### config.mk
export PLATFORM = asap7
export DESIGN_NAME = sigmoid_pipe_flat
export DESIGN_NICKNAME = d
export VERILOG_FILES = /design/src/rtl/sigmoid_pipe_if.sv /design/src/rtl/sigmoid_pipe.sv /design/src/flat_wrapper.sv
export SDC_FILE = /design/constraint.sdc
export NUM_CORES = 1
export LEC_CHECK = 0
export ABC_CLOCK_PERIOD_IN_PS = 520
export BUFFER_PORTS_ARGS = -buffer_cell BUFx2_ASAP7_75t_R
export CAP_MARGIN = 25
export CORE_AREA = 0.8 0.8 19.4 14
export CORNER = TC
export CTS_CLUSTER_DIAMETER = 25
export DETAILED_ROUTE_END_ITERATION = 16
export DIE_AREA = 0 0 20.2 14.8
export GPL_TIMING_DRIVEN = 0
export SKIP_CTS_REPAIR_TIMING = 1
export SLEW_MARGIN = 10
export SYNTH_ARGS = -nofsm -noshare
export SYNTH_HDL_FRONTEND = slang
export SYNTH_SLANG_ARGS = --single-unit
### constraint.sdc
# times in ps, capacitances in fF
create_clock -name clk -period 520 [get_ports clk]
set_clock_uncertainty 5 [all_clocks]
set_input_delay 52 -clock clk [delete_from_list [all_inputs] [get_ports clk]]
set_output_delay 52 -clock clk [all_outputs]
set_load 3 [all_outputs]
### src/rtl/sigmoid_pipe_if.sv
// sigmoid_pipe_if: valid/ready stream bundle between a sample producer, the sigmoid pipe and its consumer
// Signals: in_valid/in_ready/x (input side), out_valid/out_ready/out (output side), mode (tanh select, only with SIGMOID_TANH_MODE_EN)
// Modports: master = producer/consumer side, slave = sigmoid_pipe side
interface sigmoid_pipe_if #(
  parameter int IN_W = 32,
  parameter int OUT_W = 16
);
  logic in_valid;
  logic in_ready;
  logic signed [IN_W-1:0] x;
  logic out_valid;
  logic out_ready;
  logic signed [OUT_W-1:0] out;
`ifdef SIGMOID_TANH_MODE_EN
  logic mode;
  modport master(output in_valid, x, mode, out_ready, input in_ready, out_valid, out);
  modport slave(input in_valid, x, mode, out_ready, output in_ready, out_valid, out);
`else
  modport master(output in_valid, x, out_ready, input in_ready, out_valid, out);
  modport slave(input in_valid, x, out_ready, output in_ready, out_valid, out);
`endif
endinterface

### src/rtl/sigmoid_pipe.sv
// sigmoid_pipe: 3-stage shift-add piecewise-linear sigmoid with valid/ready backpressure
// Ports: clk, rst (sync, active-high), s (sigmoid_pipe_if.slave: in_valid/in_ready/x in, out_valid/out_ready/out out)
// Option: define SIGMOID_TANH_MODE_EN to add s.mode (1 = tanh via 2*sigmoid(2x)-1)
module sigmoid_pipe #(
  parameter int IN_W = 32,
  parameter int IN_FRAC = 16,
  parameter int OUT_W = 16,
  parameter int OUT_FRAC = 14
) (
  input logic clk,
  input logic rst,
  sigmoid_pipe_if.slave s
);
  localparam int W = IN_W + OUT_W + 2;
  localparam int RS = OUT_FRAC < IN_FRAC ? IN_FRAC - OUT_FRAC : 0;
  localparam int LS = OUT_FRAC < IN_FRAC ? 0 : OUT_FRAC - IN_FRAC;
  localparam logic [IN_W-1:0] ONE = IN_W'(1) << IN_FRAC;
  localparam logic [IN_W-1:0] MAXP = {1'b0, {(IN_W-1){1'b1}}};
  localparam logic [IN_W-1:0] MINN = {1'b1, {(IN_W-1){1'b0}}};
  localparam logic [IN_W-1:0] T_SAT = IN_W'(5) << IN_FRAC;
  localparam logic [IN_W-1:0] T_SEG2 = IN_W'(19) << (IN_FRAC - 3);
  localparam logic [IN_W-1:0] C0 = ONE >> 1;
  localparam logic [IN_W-1:0] C1 = IN_W'(5) << (IN_FRAC - 3);
  localparam logic [IN_W-1:0] C2 = IN_W'((64'd27 << IN_FRAC) >> 5);
  localparam logic signed [W-1:0] ONE_W = W'(1) << IN_FRAC;
  localparam logic signed [W-1:0] HALF = (W'(1) << RS) >> 1;
  localparam logic signed [W-1:0] OUT_MAX = W'(1) << OUT_FRAC;
  localparam logic signed [W-1:0] ZERO = '0;
  logic m_in;
`ifdef SIGMOID_TANH_MODE_EN
  assign m_in = s.mode;
`else
  assign m_in = 1'b0;
`endif
  logic adv;
  logic [IN_W-1:0] xe, a_d, p_d, q;
  logic [1:0] seg_d;
  logic signed [W-1:0] qw, t, r, lo;
  logic [OUT_W-1:0] out_d;
  logic v1_q, neg1_q, m1_q, v2_q, neg2_q, m2_q, v3_q;
  logic [1:0] seg1_q;
  logic [IN_W-1:0] a1_q, p2_q;
  logic [OUT_W-1:0] out_q;
  assign adv = !v3_q || s.out_ready;
  assign s.in_ready = adv;
  assign s.out_valid = v3_q;
  assign s.out = out_q;
  // tanh doubles x with saturation so that sigmoid(2x) can be reused
  assign xe = !m_in ? s.x
            : (s.x[IN_W-1] ^ s.x[IN_W-2]) ? (s.x[IN_W-1] ? MINN : MAXP)
            : {s.x[IN_W-2:0], 1'b0};
  assign a_d = xe == MINN ? MAXP : xe[IN_W-1] ? -xe : xe;
  assign seg_d = a_d >= T_SAT ? 2'd3 : a_d >= T_SEG2 ? 2'd2 : a_d >= ONE ? 2'd1 : 2'd0;
  assign p_d = seg1_q == 2'd0 ? (a1_q >> 2) + C0
             : seg1_q == 2'd1 ? (a1_q >> 3) + C1
             : seg1_q == 2'd2 ? (a1_q >> 5) + C2
             : ONE;
  assign q = neg2_q ? ONE - p2_q : p2_q;
  assign qw = $signed({{(W-IN_W){1'b0}}, q});
  assign t = m2_q ? (qw <<< 1) - ONE_W : qw;
  // round half up (floor after adding half an output LSB) or widen by left shift
  assign r = ((t + HALF) >>> RS) <<< LS;
  assign lo = m2_q ? -OUT_MAX : ZERO;
  assign out_d = OUT_W'(r > OUT_MAX ? OUT_MAX : r < lo ? lo : r);
  always_ff @(posedge clk)
    if (rst) begin
      v1_q <= 1'b0;
      v2_q <= 1'b0;
      v3_q <= 1'b0;
      out_q <= '0;
    end else if (adv) begin
      v1_q <= s.in_valid;
      neg1_q <= xe[IN_W-1];
      m1_q <= m_in;
      a1_q <= a_d;
      seg1_q <= seg_d;
      v2_q <= v1_q;
      neg2_q <= neg1_q;
      m2_q <= m1_q;
      p2_q <= p_d;
      v3_q <= v2_q;
      if (v2_q) out_q <= out_d;
    end
endmodule
### src/flat_wrapper.sv
// flat-port wrapper written by rule: the top's interface ports become plain ports
module sigmoid_pipe_flat 
#(
  parameter int IN_W = 32,
  parameter int IN_FRAC = 16,
  parameter int OUT_W = 16,
  parameter int OUT_FRAC = 14
)
  (clk, rst, s_in_valid, s_x, s_out_ready, s_in_ready, s_out_valid, s_out);
  sigmoid_pipe_if #(.IN_W(IN_W), .OUT_W(OUT_W)) s_i ();
  input logic clk;
  input logic rst;
  input wire logic [$bits(s_i.in_valid)-1:0] s_in_valid;
  input wire logic [$bits(s_i.x)-1:0] s_x;
  input wire logic [$bits(s_i.out_ready)-1:0] s_out_ready;
  output wire logic [$bits(s_i.in_ready)-1:0] s_in_ready;
  output wire logic [$bits(s_i.out_valid)-1:0] s_out_valid;
  output wire logic [$bits(s_i.out)-1:0] s_out;
  assign s_i.in_valid = s_in_valid;
  assign s_i.x = s_x;
  assign s_i.out_ready = s_out_ready;
  assign s_in_ready = s_i.in_ready;
  assign s_out_valid = s_i.out_valid;
  assign s_out = s_i.out;
  sigmoid_pipe #(.IN_W(IN_W), .IN_FRAC(IN_FRAC), .OUT_W(OUT_W), .OUT_FRAC(OUT_FRAC)) u_core (.clk(clk), .rst(rst), .s(s_i));
endmodule
==> results.md, run 1 <==
- Number of rows in the core area: 48
- Required time of the worst setup path: 571 ps
- Fin. max-slew vios: 0
- Result of the run: finished, final reports clean
- Register area: 23.63 µm²
- Power density cells: 5472 nW/µm²
- Flops & latches, synth: 81
- MaxCap Viol Count: 0
- Pleak: 0.09824 µW
- CTS clk-pin slew, worst paths: 25 ps
- Number of diodes: 0
- Rel. slew slack: 0.7527
- Clock latency reported for the late side of the worst-skew pair: 66 ps
- Number of nets in the layout: 992
- HPWL after detailed placement: 1927 µm
- Avg Inst Size Synth: 0.1225 µm²
- M2 routed wirelength after detailed routing: 1207 µm
- M4 wire len: 227 µm
- Worst IR drop on VDD: 1693 µV
- Setup violators final: 0
- M3 routed WL: 1005 µm
- Root cell of the clock tree: BUFx4_ASAP7_75t_R
- Max stage delay cell, worst path: DFFHQNx1_ASAP7_75t_R
- Vias per inst: 8.231
- Layout overhead on the synthesized area: 10.16%
- Multi-input combinational cell area: 74.98 µm²
- Critical Path AT: 571 ps
- Buffers on Ports: 51
- Number of instances in the synthesized netlist: 873
- Synth unique cells: 45
- Layout cell share with drive strength beyond 1: 0.4509
- Largest net degree at the start of global routing: 13
- Number of global-route vias before repair: 7312
- First-pass iteration count of the detailed router: 4
- Hold violation count in the final report: 0
- Most used cells in the layout excluding fill and tap cells: BUFx2_ASAP7_75t_R, DFFHQNx1_ASAP7_75t_R, INVx1_ASAP7_75t_R
- Pin slew with the least headroom to its limit: 79.14 ps
- Post-placement worst setup slack: -24.34 ps
- Post-Route Setup TNS: 0 ps
- Average wire per standard cell: 2.356 µm
- Unrepaired setup endpoints after global routing: true
- Crit Path Class: register to register
- Synth warn: 1
- Worst hold path type: input port to register
- CTS Buf Count: 9
- Sequential-to-total area share from yosys stat: 0.2209
- Initial standard-cell utilization of the core: 0.4442
- Wire length of the first global-routing pass: 3756 µm
- Most common cell after layout, fill and taps aside: BUFx2_ASAP7_75t_R
- Synthesized cell area: 106.9 µm²
- Count of nets left with antenna violations after detail routing: 0
- Grt ovf: 0
- Die Footprint: 299.0 µm²
- Top cell by count, worst path: BUFx6f_ASAP7_75t_R
- Element type at the critical path start: register
- Overall global routing resource usage: 0.09891
- Worst path bufs/invs: 4
- Total I/O pin count: 54
- CTS sink count: 81
- Delay of the slowest critical-path stage: 65 ps
- Worst Path Max Fanout: 6
- CTS H-Tree Depth: 3
- Syn_nets: 909
- Final period demand of the worst path: 519.8 ps
- Number of remaining DRC errors: 0
- Final GP Congestion: 0.5602
- Worst path cell trace: AND4x2, BUFx2, BUFx3, NAND2x1, OA221x2, BUFx6f, NAND3x1, OR4x1, OR3x1, AND5x1, AND4x1, AND5x2, BUFx6f, AO22x2
- Core outline area: 240.7 µm²
- Filler Cell Count: 1287
- Period utilization: 0.9996
- Height of the die: 14.80 µm
- Crit path capture type: register
- CP top delay family: simple AND/OR/NAND/NOR gates
- Initial DRC count: 205
- Die boundary width: 20.20 µm
- Total number of vias: 8676
- Final wirelength: 2483 µm
- Highest clock rate: 1924 MHz
- Setup slack after layout: 0.2000 ps
- TritonCTS clock tree: done
- Bufs on Longest Clock Path: 2
synth_stat cells, drive strengths merged:
cell | instances | area share
XNOR2 | 63 | 0.095
AO21 | 35 | 0.029
AOI21 | 34 | 0.037
AO33 | 3 | 0.0041
OR2 | 24 | 0.020
XOR2 | 16 | 0.024
NOR3 | 3 | 0.0045
AND4 | 40 | 0.039
NAND3 | 7 | 0.010
AO22 | 15 | 0.020
AND3 | 39 | 0.032
OA211 | 28 | 0.031
AO211 | 2 | 0.0044
OR3 | 55 | 0.045
OA31 | 5 | 0.010
INV | 65 | 0.027
DFFHQN | 81 | 0.22
AO32 | 5 | 0.0055
NAND2 | 43 | 0.035
OAI21 | 22 | 0.024
OR4 | 18 | 0.017
OR5 | 15 | 0.016
TIELO | 1 | 0.00041
OA221 | 1 | 0.0022
OA21 | 58 | 0.055
OA22 | 8 | 0.011
AOI22 | 12 | 0.016
BUF | 70 | 0.052
OA33 | 1 | 0.0014
AOI221 | 1 | 0.0019
AO221 | 11 | 0.015
AND5 | 24 | 0.029
AOI211 | 4 | 0.0065
AO31 | 5 | 0.011
AND2 | 44 | 0.036
NOR2 | 15 | 0.012
registers in the layout, indices dropped and copies added (netlist names):
signal and count:
u_core.p2_q 30, u_core.a1_q 29, u_core.s.out 15, u_core.seg1_q 2
u_core.neg1_q 1, u_core.neg2_q 1, u_core.s.out_valid 1, u_core.v1_q 1
u_core.v2_q 1
per-layer routing:
metal | part of all wire | vias up | GRT usage
M7 | 0 | - | 0
M3 | 0.40 | 512 | 0.1615
M6 | 0 | 0 | 0
M4 | 0.091 | 58 | 0.02425
M1 | - | 3356 | -
M2 | 0.49 | 4750 | 0.2806
M5 | 0.017 | 0 | 0.01587
layout make-up:
cell class,count,area share
multi-input cells,656,0.6366
flip-flops and latches,81,0.2006
tie cells,1,0.0003713
clock buffers,13,0.01795
repair buffers,72,0.04889
well taps,96,0.02377
inverters,65,0.02414
plain buffers,70,0.04765
power by group:
part,switching [µW],internal (µW)
clock,66.0,80.9
sequential,13.2,203
combinational,141,140
total,221,424
through the flow:
| stage | cell area [µm²] | hold slack (ps) | util | cells | power [µW] |
|---|---|---|---|---|---|
| after floorplan | 106.9 | 45.11 | - | 873 | 459.9 |
| after global placement | 113.4 | 47.37 | 0.4712 | 1020 | 494.2 |
| after detailed placement | 113.4 | 48.10 | 0.4712 | 1020 | 494.6 |
| after CTS | 115.6 | -12.06 | 0.4800 | 1033 | 636.5 |
| after global routing | 117.8 | 3.631 | 0.4893 | 1054 | 664.6 |
| final | 117.8 | 5.265 | 0.4893 | 1054 | 644.6 |
worst register-to-register path: cells and delay by family, from the launching register on:
kind	cells	stage delay, ps
and+or+nand+nor	8	264
buffers and inverters	4	109
AOI/OAI and AO/OA	2	67
DFF	1	65
path summary, 6_finish.rpt:
| check | cells after the start | start | slack [ps] | to |
|---|---|---|---|---|
| min reg2reg | 1 | u_core.a1_q[2] | 47 | u_core.a1_q[2] |
| max | 14 | u_core.p2_q[0] | 0.2 | u_core.s.out[4] |
| max reg2reg | 14 | u_core.p2_q[0] | 0.2 | u_core.s.out[4] |
| min | 3 | rst | 5 | u_core.s.out[14] |
logic make-up (layout without fill, tap and decap cells):
| kind of cell | after synthesis | count (layout) | synth area share |
|---|---|---|---|
| AOI/OAI and AO/OA | 250 | 250 | 0.2847 |
| xor gates and xnor gates | 79 | 79 | 0.1190 |
| buffers and inverters | 135 | 220 | 0.07813 |
| DFF | 81 | 81 | 0.2209 |
| other | 1 | 1 | 0.0004091 |
| and+or+nand+nor | 327 | 327 | 0.2968 |
Note: power is estimated with default switching activity, not from simulation.
==> inputs of run 2 (changes only) <==
--- a/config.mk
+++ b/config.mk
@@ -14,6 +14,7 @@
 export DETAILED_ROUTE_END_ITERATION = 16
 export DIE_AREA = 0 0 20.2 14.8
 export GPL_TIMING_DRIVEN = 0
+export MAX_ROUTING_LAYER = M5
 export SKIP_CTS_REPAIR_TIMING = 1
 export SLEW_MARGIN = 10
 export SYNTH_ARGS = -nofsm -noshare
==> run 2 against run 1 <==
Effect of this change:
- sequential power about the same
- clock-buffer cell count is the same
- via count increased by 0.33%
- global-route usage is 3.0 points higher
- flip-flop and latch count unchanged
- critical endpoint unchanged
- clock power about the same
- the flow now finishes with violations (setup timing)
- critical path type unchanged
==> results.md, run 2 (synthesis results as in run 1) <==
- Rel. slew slack: 0.7552
- Root cell of the clock tree: BUFx4_ASAP7_75t_R
- Worst setup path start: u_core.p2_q[0]
- Power density cells: 5465 nW/µm²
- Register with the highest flop count: u_core.p2_q
- Flip-flop count of the largest register after layout: 30
- Critical Path Sink: u_core.s.out[4]
- Vias per inst: 8.243
- CTS Buf Count: 9
- Die Footprint: 299.0 µm²
- HPWL after detailed placement: 1927 µm
- M4 wire len: 209 µm
- Fin. max-slew vios: 0
- Switching pwr: 220.6 µW
- Total power: 644.6 µW
- Crit path capture type: register
- Net switching fraction of the power: 0.3421
- CTS H-Tree Depth: 3
- Launch instance of the worst min-delay path: rst
- Number of rows in the core area: 48
- Most common cell after layout, fill and taps aside: BUFx2_ASAP7_75t_R
- Cell internal pwr: 424.0 µW
- Count of nets left with antenna violations after detail routing: 0
- Setup slack after layout: -0.01571 ps
- TritonCTS clock tree: done
- Post-route cell area: 118.0 µm²
- Average wire per standard cell: 2.349 µm
- Layout cell share with drive strength beyond 1: 0.4521
- CTS sink count: 81
- Register-to-register setup slack: -0.02 ps
- Sequential cell fraction of total power: 0.336
- Post-Place Cells: 1020
- Overall global routing resource usage: 0.1285
- Element type at the critical path start: register
- Hold violation count in the final report: 0
- First-pass iteration count of the detailed router: 4
- Clock latency reported for the late side of the worst-skew pair: 67 ps
- Violations in the final reports: setup timing
- Cells on worst reg2reg path: 11
- Combinational share of power: 0.437
- Height of the die: 14.80 µm
- Largest net degree at the start of global routing: 13
- Wire length of the first global-routing pass: 3759 µm
- Filler Cell Count: 1282
- Number of diodes: 0
- M3 routed WL: 999 µm
- Initial DRC count: 229
- Post-DP Area: 113.4 µm²
- Die boundary width: 20.20 µm
- Grt ovf: 0
- Total number of vias: 8705
- Required time of the worst setup path: 570 ps
- CTS clk-pin slew, worst paths: 26 ps
- Pin slew with the least headroom to its limit: 78.35 ps
- Final GP Congestion: 0.6249
- Total I/O pin count: 54
- Period utilization: 1.000
- Result of the run: finished with violations
- Core outline area: 240.7 µm²
- Source of the worst register-to-register timing path: u_core.p2_q[0]
- M2 routed wirelength after detailed routing: 1221 µm
- Critical Path AT: 570 ps
- Worst Path Max Fanout: 6
- Initial standard-cell utilization of the core: 0.4442
- Number of remaining DRC errors: 0
- Bufs on Longest Clock Path: 2
- Worst IR drop on VDD: 1693 µV
- Most used cells in the layout excluding fill and tap cells: BUFx2_ASAP7_75t_R, DFFHQNx1_ASAP7_75t_R, INVx1_ASAP7_75t_R
- Part of the total power dissipated in the clock network: 0.228
- Layout overhead on the synthesized area: 10.31%
- Crit Path Class: register to register
- Buffers on Ports: 51
- Highest clock rate: 1923 MHz
- Number of nets in the layout: 994
- Terminus of the critical flop-to-flop path: u_core.s.out[4]
- Number of global-route vias before repair: 7294
- MaxCap Viol Count: 0
- Final core occ: 0.4899
- Unrepaired setup endpoints after global routing: true
- Count of non-filler cells in the finished layout: 1056
- Final wirelength: 2481 µm
- Worst hold path type: input port to register
- Setup violators final: 1
- Pleak: 0.09862 µW
- Final period demand of the worst path: 520.0 ps
## run 2: cell count changes in the layout (fill, tap and decap cells not counted), sizes merged
cell  delta
BUF      +2
## run 2: worst min path at each step
stage / to / slack [ps] / depth (start not counted)
2_1_floorplan: u_core.s.out[14] / 45 / 1
3_3_place_gp: u_core.a1_q[2] / 47 / 1
6_report: u_core.s.out[14] / 6 / 3
5_1_grt: u_core.s.out[14] / 4 / 3
4_1_cts: u_core.s.out[14] / -12 / 2
3_5_place_dp: u_core.a1_q[2] / 48 / 1
## run 2: power groups by stage
stage	clock (µW)	sequential, µW	combinational, µW
detailed placement	0	224	270
floorplan	0	222	238
global route	153	218	294
global placement	0	224	270
CTS	149	217	271
finish	147	216	281
## run 2: cell type report
class	instances	area [µm²]	share of cell area
sequential	81	23.63	0.2004
tie	1	0.04374	0.0003708
clock buffer	13	2.114	0.01792
inverter	65	2.843	0.02410
timing repair buffer	74	5.934	0.05031
tap	96	2.799	0.02373
buffer	70	5.599	0.04747
multi-input combinational	656	74.98	0.6357
## run 2: metrics by stage
step | setup WS [ps] | TNS (ps) | hold WS (ps)
2_1_floorplan | 19.77 | 0 | 45.11
3_3_place_gp | -27.55 | -286.6 | 47.38
3_5_place_dp | -24.44 | -247.7 | 48.10
5_1_grt | -10.13 | -98.45 | 3.609
4_1_cts | -24.14 | -237.4 | -12.09
6_report | -0.01571 | -0.01571 | 6.220
## run 2: critical path, cell delays in order, from the launching register on
cell                  delay [ps]
DFFHQNx1_ASAP7_75t_R          65
AND4x2_ASAP7_75t_R            53
AO21x1_ASAP7_75t_R            31
XNOR2x2_ASAP7_75t_R           39
OR4x1_ASAP7_75t_R             53
OR4x1_ASAP7_75t_R             59
OAI21x1_ASAP7_75t_R           17
AND5x1_ASAP7_75t_R            42
AND4x1_ASAP7_75t_R            35
AND5x2_ASAP7_75t_R            52
BUFx6f_ASAP7_75t_R            26
AO22x2_ASAP7_75t_R            22
## run 2: per-layer routing
layer / up-vias / GRT usage / share of wire
M6: 0 / - / 0
M2: 4807 / 0.2820 / 0.49
M3: 488 / 0.1602 / 0.40
M5: 0 / 0.01755 / 0.021
M7: - / - / 0
M1: 3359 / - / -
M4: 51 / 0.02321 / 0.084
==> inputs of run 3 (changes only) <==
--- a/config.mk
+++ b/config.mk
@@ -15,6 +15,7 @@
 export DIE_AREA = 0 0 20.2 14.8
 export GPL_TIMING_DRIVEN = 0
 export MAX_ROUTING_LAYER = M5
+export PLACE_DENSITY = 0.62
 export SKIP_CTS_REPAIR_TIMING = 1
 export SLEW_MARGIN = 10
 export SYNTH_ARGS = -nofsm -noshare
==> run 3 against run 2 <==
Effect of this change:
- the run still ends with setup timing unresolved
- clock power down 9.5%
- hold slack worse by 0.16 ps
- power down 2.7%
- via count down 0.28%
- global-route usage down 0.38 points
- combinational power about the same
- critical endpoint is now u_core.s.out[7]
- largest power group unchanged
==> results.md, run 3 (synthesis results as in run 1) <==
- Source of the worst register-to-register timing path: u_core.p2_q[0]
- Bufs on Longest Clock Path: 2
- Worst Path Max Fanout: 6
- Most common cell after layout, fill and taps aside: BUFx2_ASAP7_75t_R
- Terminus of the critical flop-to-flop path: u_core.s.out[7]
- Period utilization: 1.008
- Layout cell share with drive strength beyond 1: 0.4487
- Grt ovf: 0
- CTS sink count: 81
- Cells on worst reg2reg path: 12
- Root cell of the clock tree: BUFx4_ASAP7_75t_R
- Number of diodes: 0
- Die boundary width: 20.20 µm
- Depth of the worst hold-timing path: 3
- Number of nets in the layout: 987
- Element type at the critical path start: register
- Pleak: 0.09654 µW
- Initial DRC count: 234
- Delay of the slowest critical-path stage: 69 ps
- Worst setup path start: u_core.p2_q[0]
- Pin slew with the least headroom to its limit: 76.99 ps
- HPWL after detailed placement: 1887 µm
- Violations in the final reports: setup timing
- Crit Path Class: register to register
- Final period demand of the worst path: 524.1 ps
- Flip-flop count of the largest register after layout: 30
- Uppermost layer routed: M5
- Required time of the worst setup path: 571 ps
- Unrepaired setup endpoints after global routing: true
- Setup slack after layout: -4.144 ps
- Register with the highest flop count: u_core.p2_q
- Register-to-register setup slack: -4 ps
- Count of nets left with antenna violations after detail routing: 0
- Largest net degree at the start of global routing: 16
- Hold violation count in the final report: 0
- Highest clock rate: 1908 MHz
- Result of the run: finished with violations
- Launch instance of the worst min-delay path: rst
- Post-Route Setup TNS: -23.90 ps
- Worst path cell trace: AND4x2, BUFx6f, AND4x2, OR3x2, AND5x1, AND4x1, XNOR2x1, AND5x1, AND4x1, AND5x2, BUFx4f, AO22x2
- CTS Buf Count: 9
- Average wire per standard cell: 2.299 µm
- Post-route cell area: 117.2 µm²
- Overall global routing resource usage: 0.1247
- Number of remaining DRC errors: 0
- M4 wire len: 218 µm
- Setup violators final: 10
- Height of the die: 14.80 µm
- M2 routed wirelength after detailed routing: 1160 µm
- Number of rows in the core area: 48
- M3 routed WL: 991 µm
- Most used cells in the layout excluding fill and tap cells: BUFx2_ASAP7_75t_R, DFFHQNx1_ASAP7_75t_R, INVx1_ASAP7_75t_R
- Fin. max-slew vios: 0
- TritonCTS clock tree: done
- Wire length of the first global-routing pass: 3687 µm
- Number of global-route vias before repair: 7233
- Hold endpoint: u_core.s.out[14]
- Vias per inst: 8.252
- Die Footprint: 299.0 µm²
- Post-DP Area: 113.4 µm²
- Core outline area: 240.7 µm²
- Clock latency reported for the late side of the worst-skew pair: 67 ps
- Worst IR drop on VDD: 1490 µV
- Rel. slew slack: 0.7594
- Crit path capture type: register
- Total number of vias: 8681
- MaxCap Viol Count: 0
- Final wirelength: 2419 µm
- Power density cells: 5352 nW/µm²
- Final GP Congestion: 0.6254
- Layout overhead on the synthesized area: 9.599%
- Initial standard-cell utilization of the core: 0.4442
- Total I/O pin count: 54
- Buffers on Ports: 51
- CTS H-Tree Depth: 3
- CTS clk-pin slew, worst paths: 29 ps
- Critical Path AT: 575 ps
- First-pass iteration count of the detailed router: 4
- Max stage delay cell, worst path: DFFHQNx1_ASAP7_75t_R
- Worst hold path type: input port to register
run 3: cell type report:
class,count,area (µm²)
sequential,81,23.63
tap,96,2.799
multi-input combinational,656,75.01
clock buffer,10,1.356
inverter,65,2.843
timing repair buffer,67,5.176
buffer,70,5.555
tie,1,0.04374
clock inverter,6,0.7727
fill,1318,123.6
run 3: report_power, final:
part	switching, µW	leakage (µW)	internal [µW]
sequential	13.4	0.0184	203
combinational	140	0.0757	138
clock	76.0	0.00247	56.9
run 3: metrics by stage:
stage          cells  hold slack (ps)    util  setup WS, ps  total power [µW]
6_report        1052            6.055  0.4868        -4.144             627.3
4_1_cts         1036           -12.08  0.4801        -23.32             622.0
5_1_grt         1052            4.465  0.4868        -13.75             647.9
3_3_place_gp    1020            47.30  0.4712        -28.14             493.6
3_5_place_dp    1020            47.79  0.4712        -22.83             494.2
2_1_floorplan    873            45.11       -         19.77             459.9
run 3: worst max path at each step:
stage                       end  slack [ps]  cells after the start
5_1_grt        u_core.s.out[13]         -14                     12
6_report        u_core.s.out[7]          -4                     12
3_3_place_gp    u_core.s.out[3]         -28                     12
3_5_place_dp    u_core.s.out[3]         -23                     12
2_1_floorplan   u_core.s.out[0]          20                     12
4_1_cts        u_core.s.out[13]         -23                     12
run 3: per-layer routing:
layer	global-route usage	vias to the layer above
M1	-	3348
M2	0.2690	4780
M3	0.1601	496
M4	0.02243	57
M5	0.01671	0
M6	-	0
M7	-	-
run 3: critical path: cells and delay by family, from the launching register on:
kind                   cells  cell delay, ps
buffers and inverters      2              55
AND/OR/NAND/NOR            8             334
AO/OA/AOI/OAI              1              21
XOR/XNOR                   1              24
flip-flops                 1              69
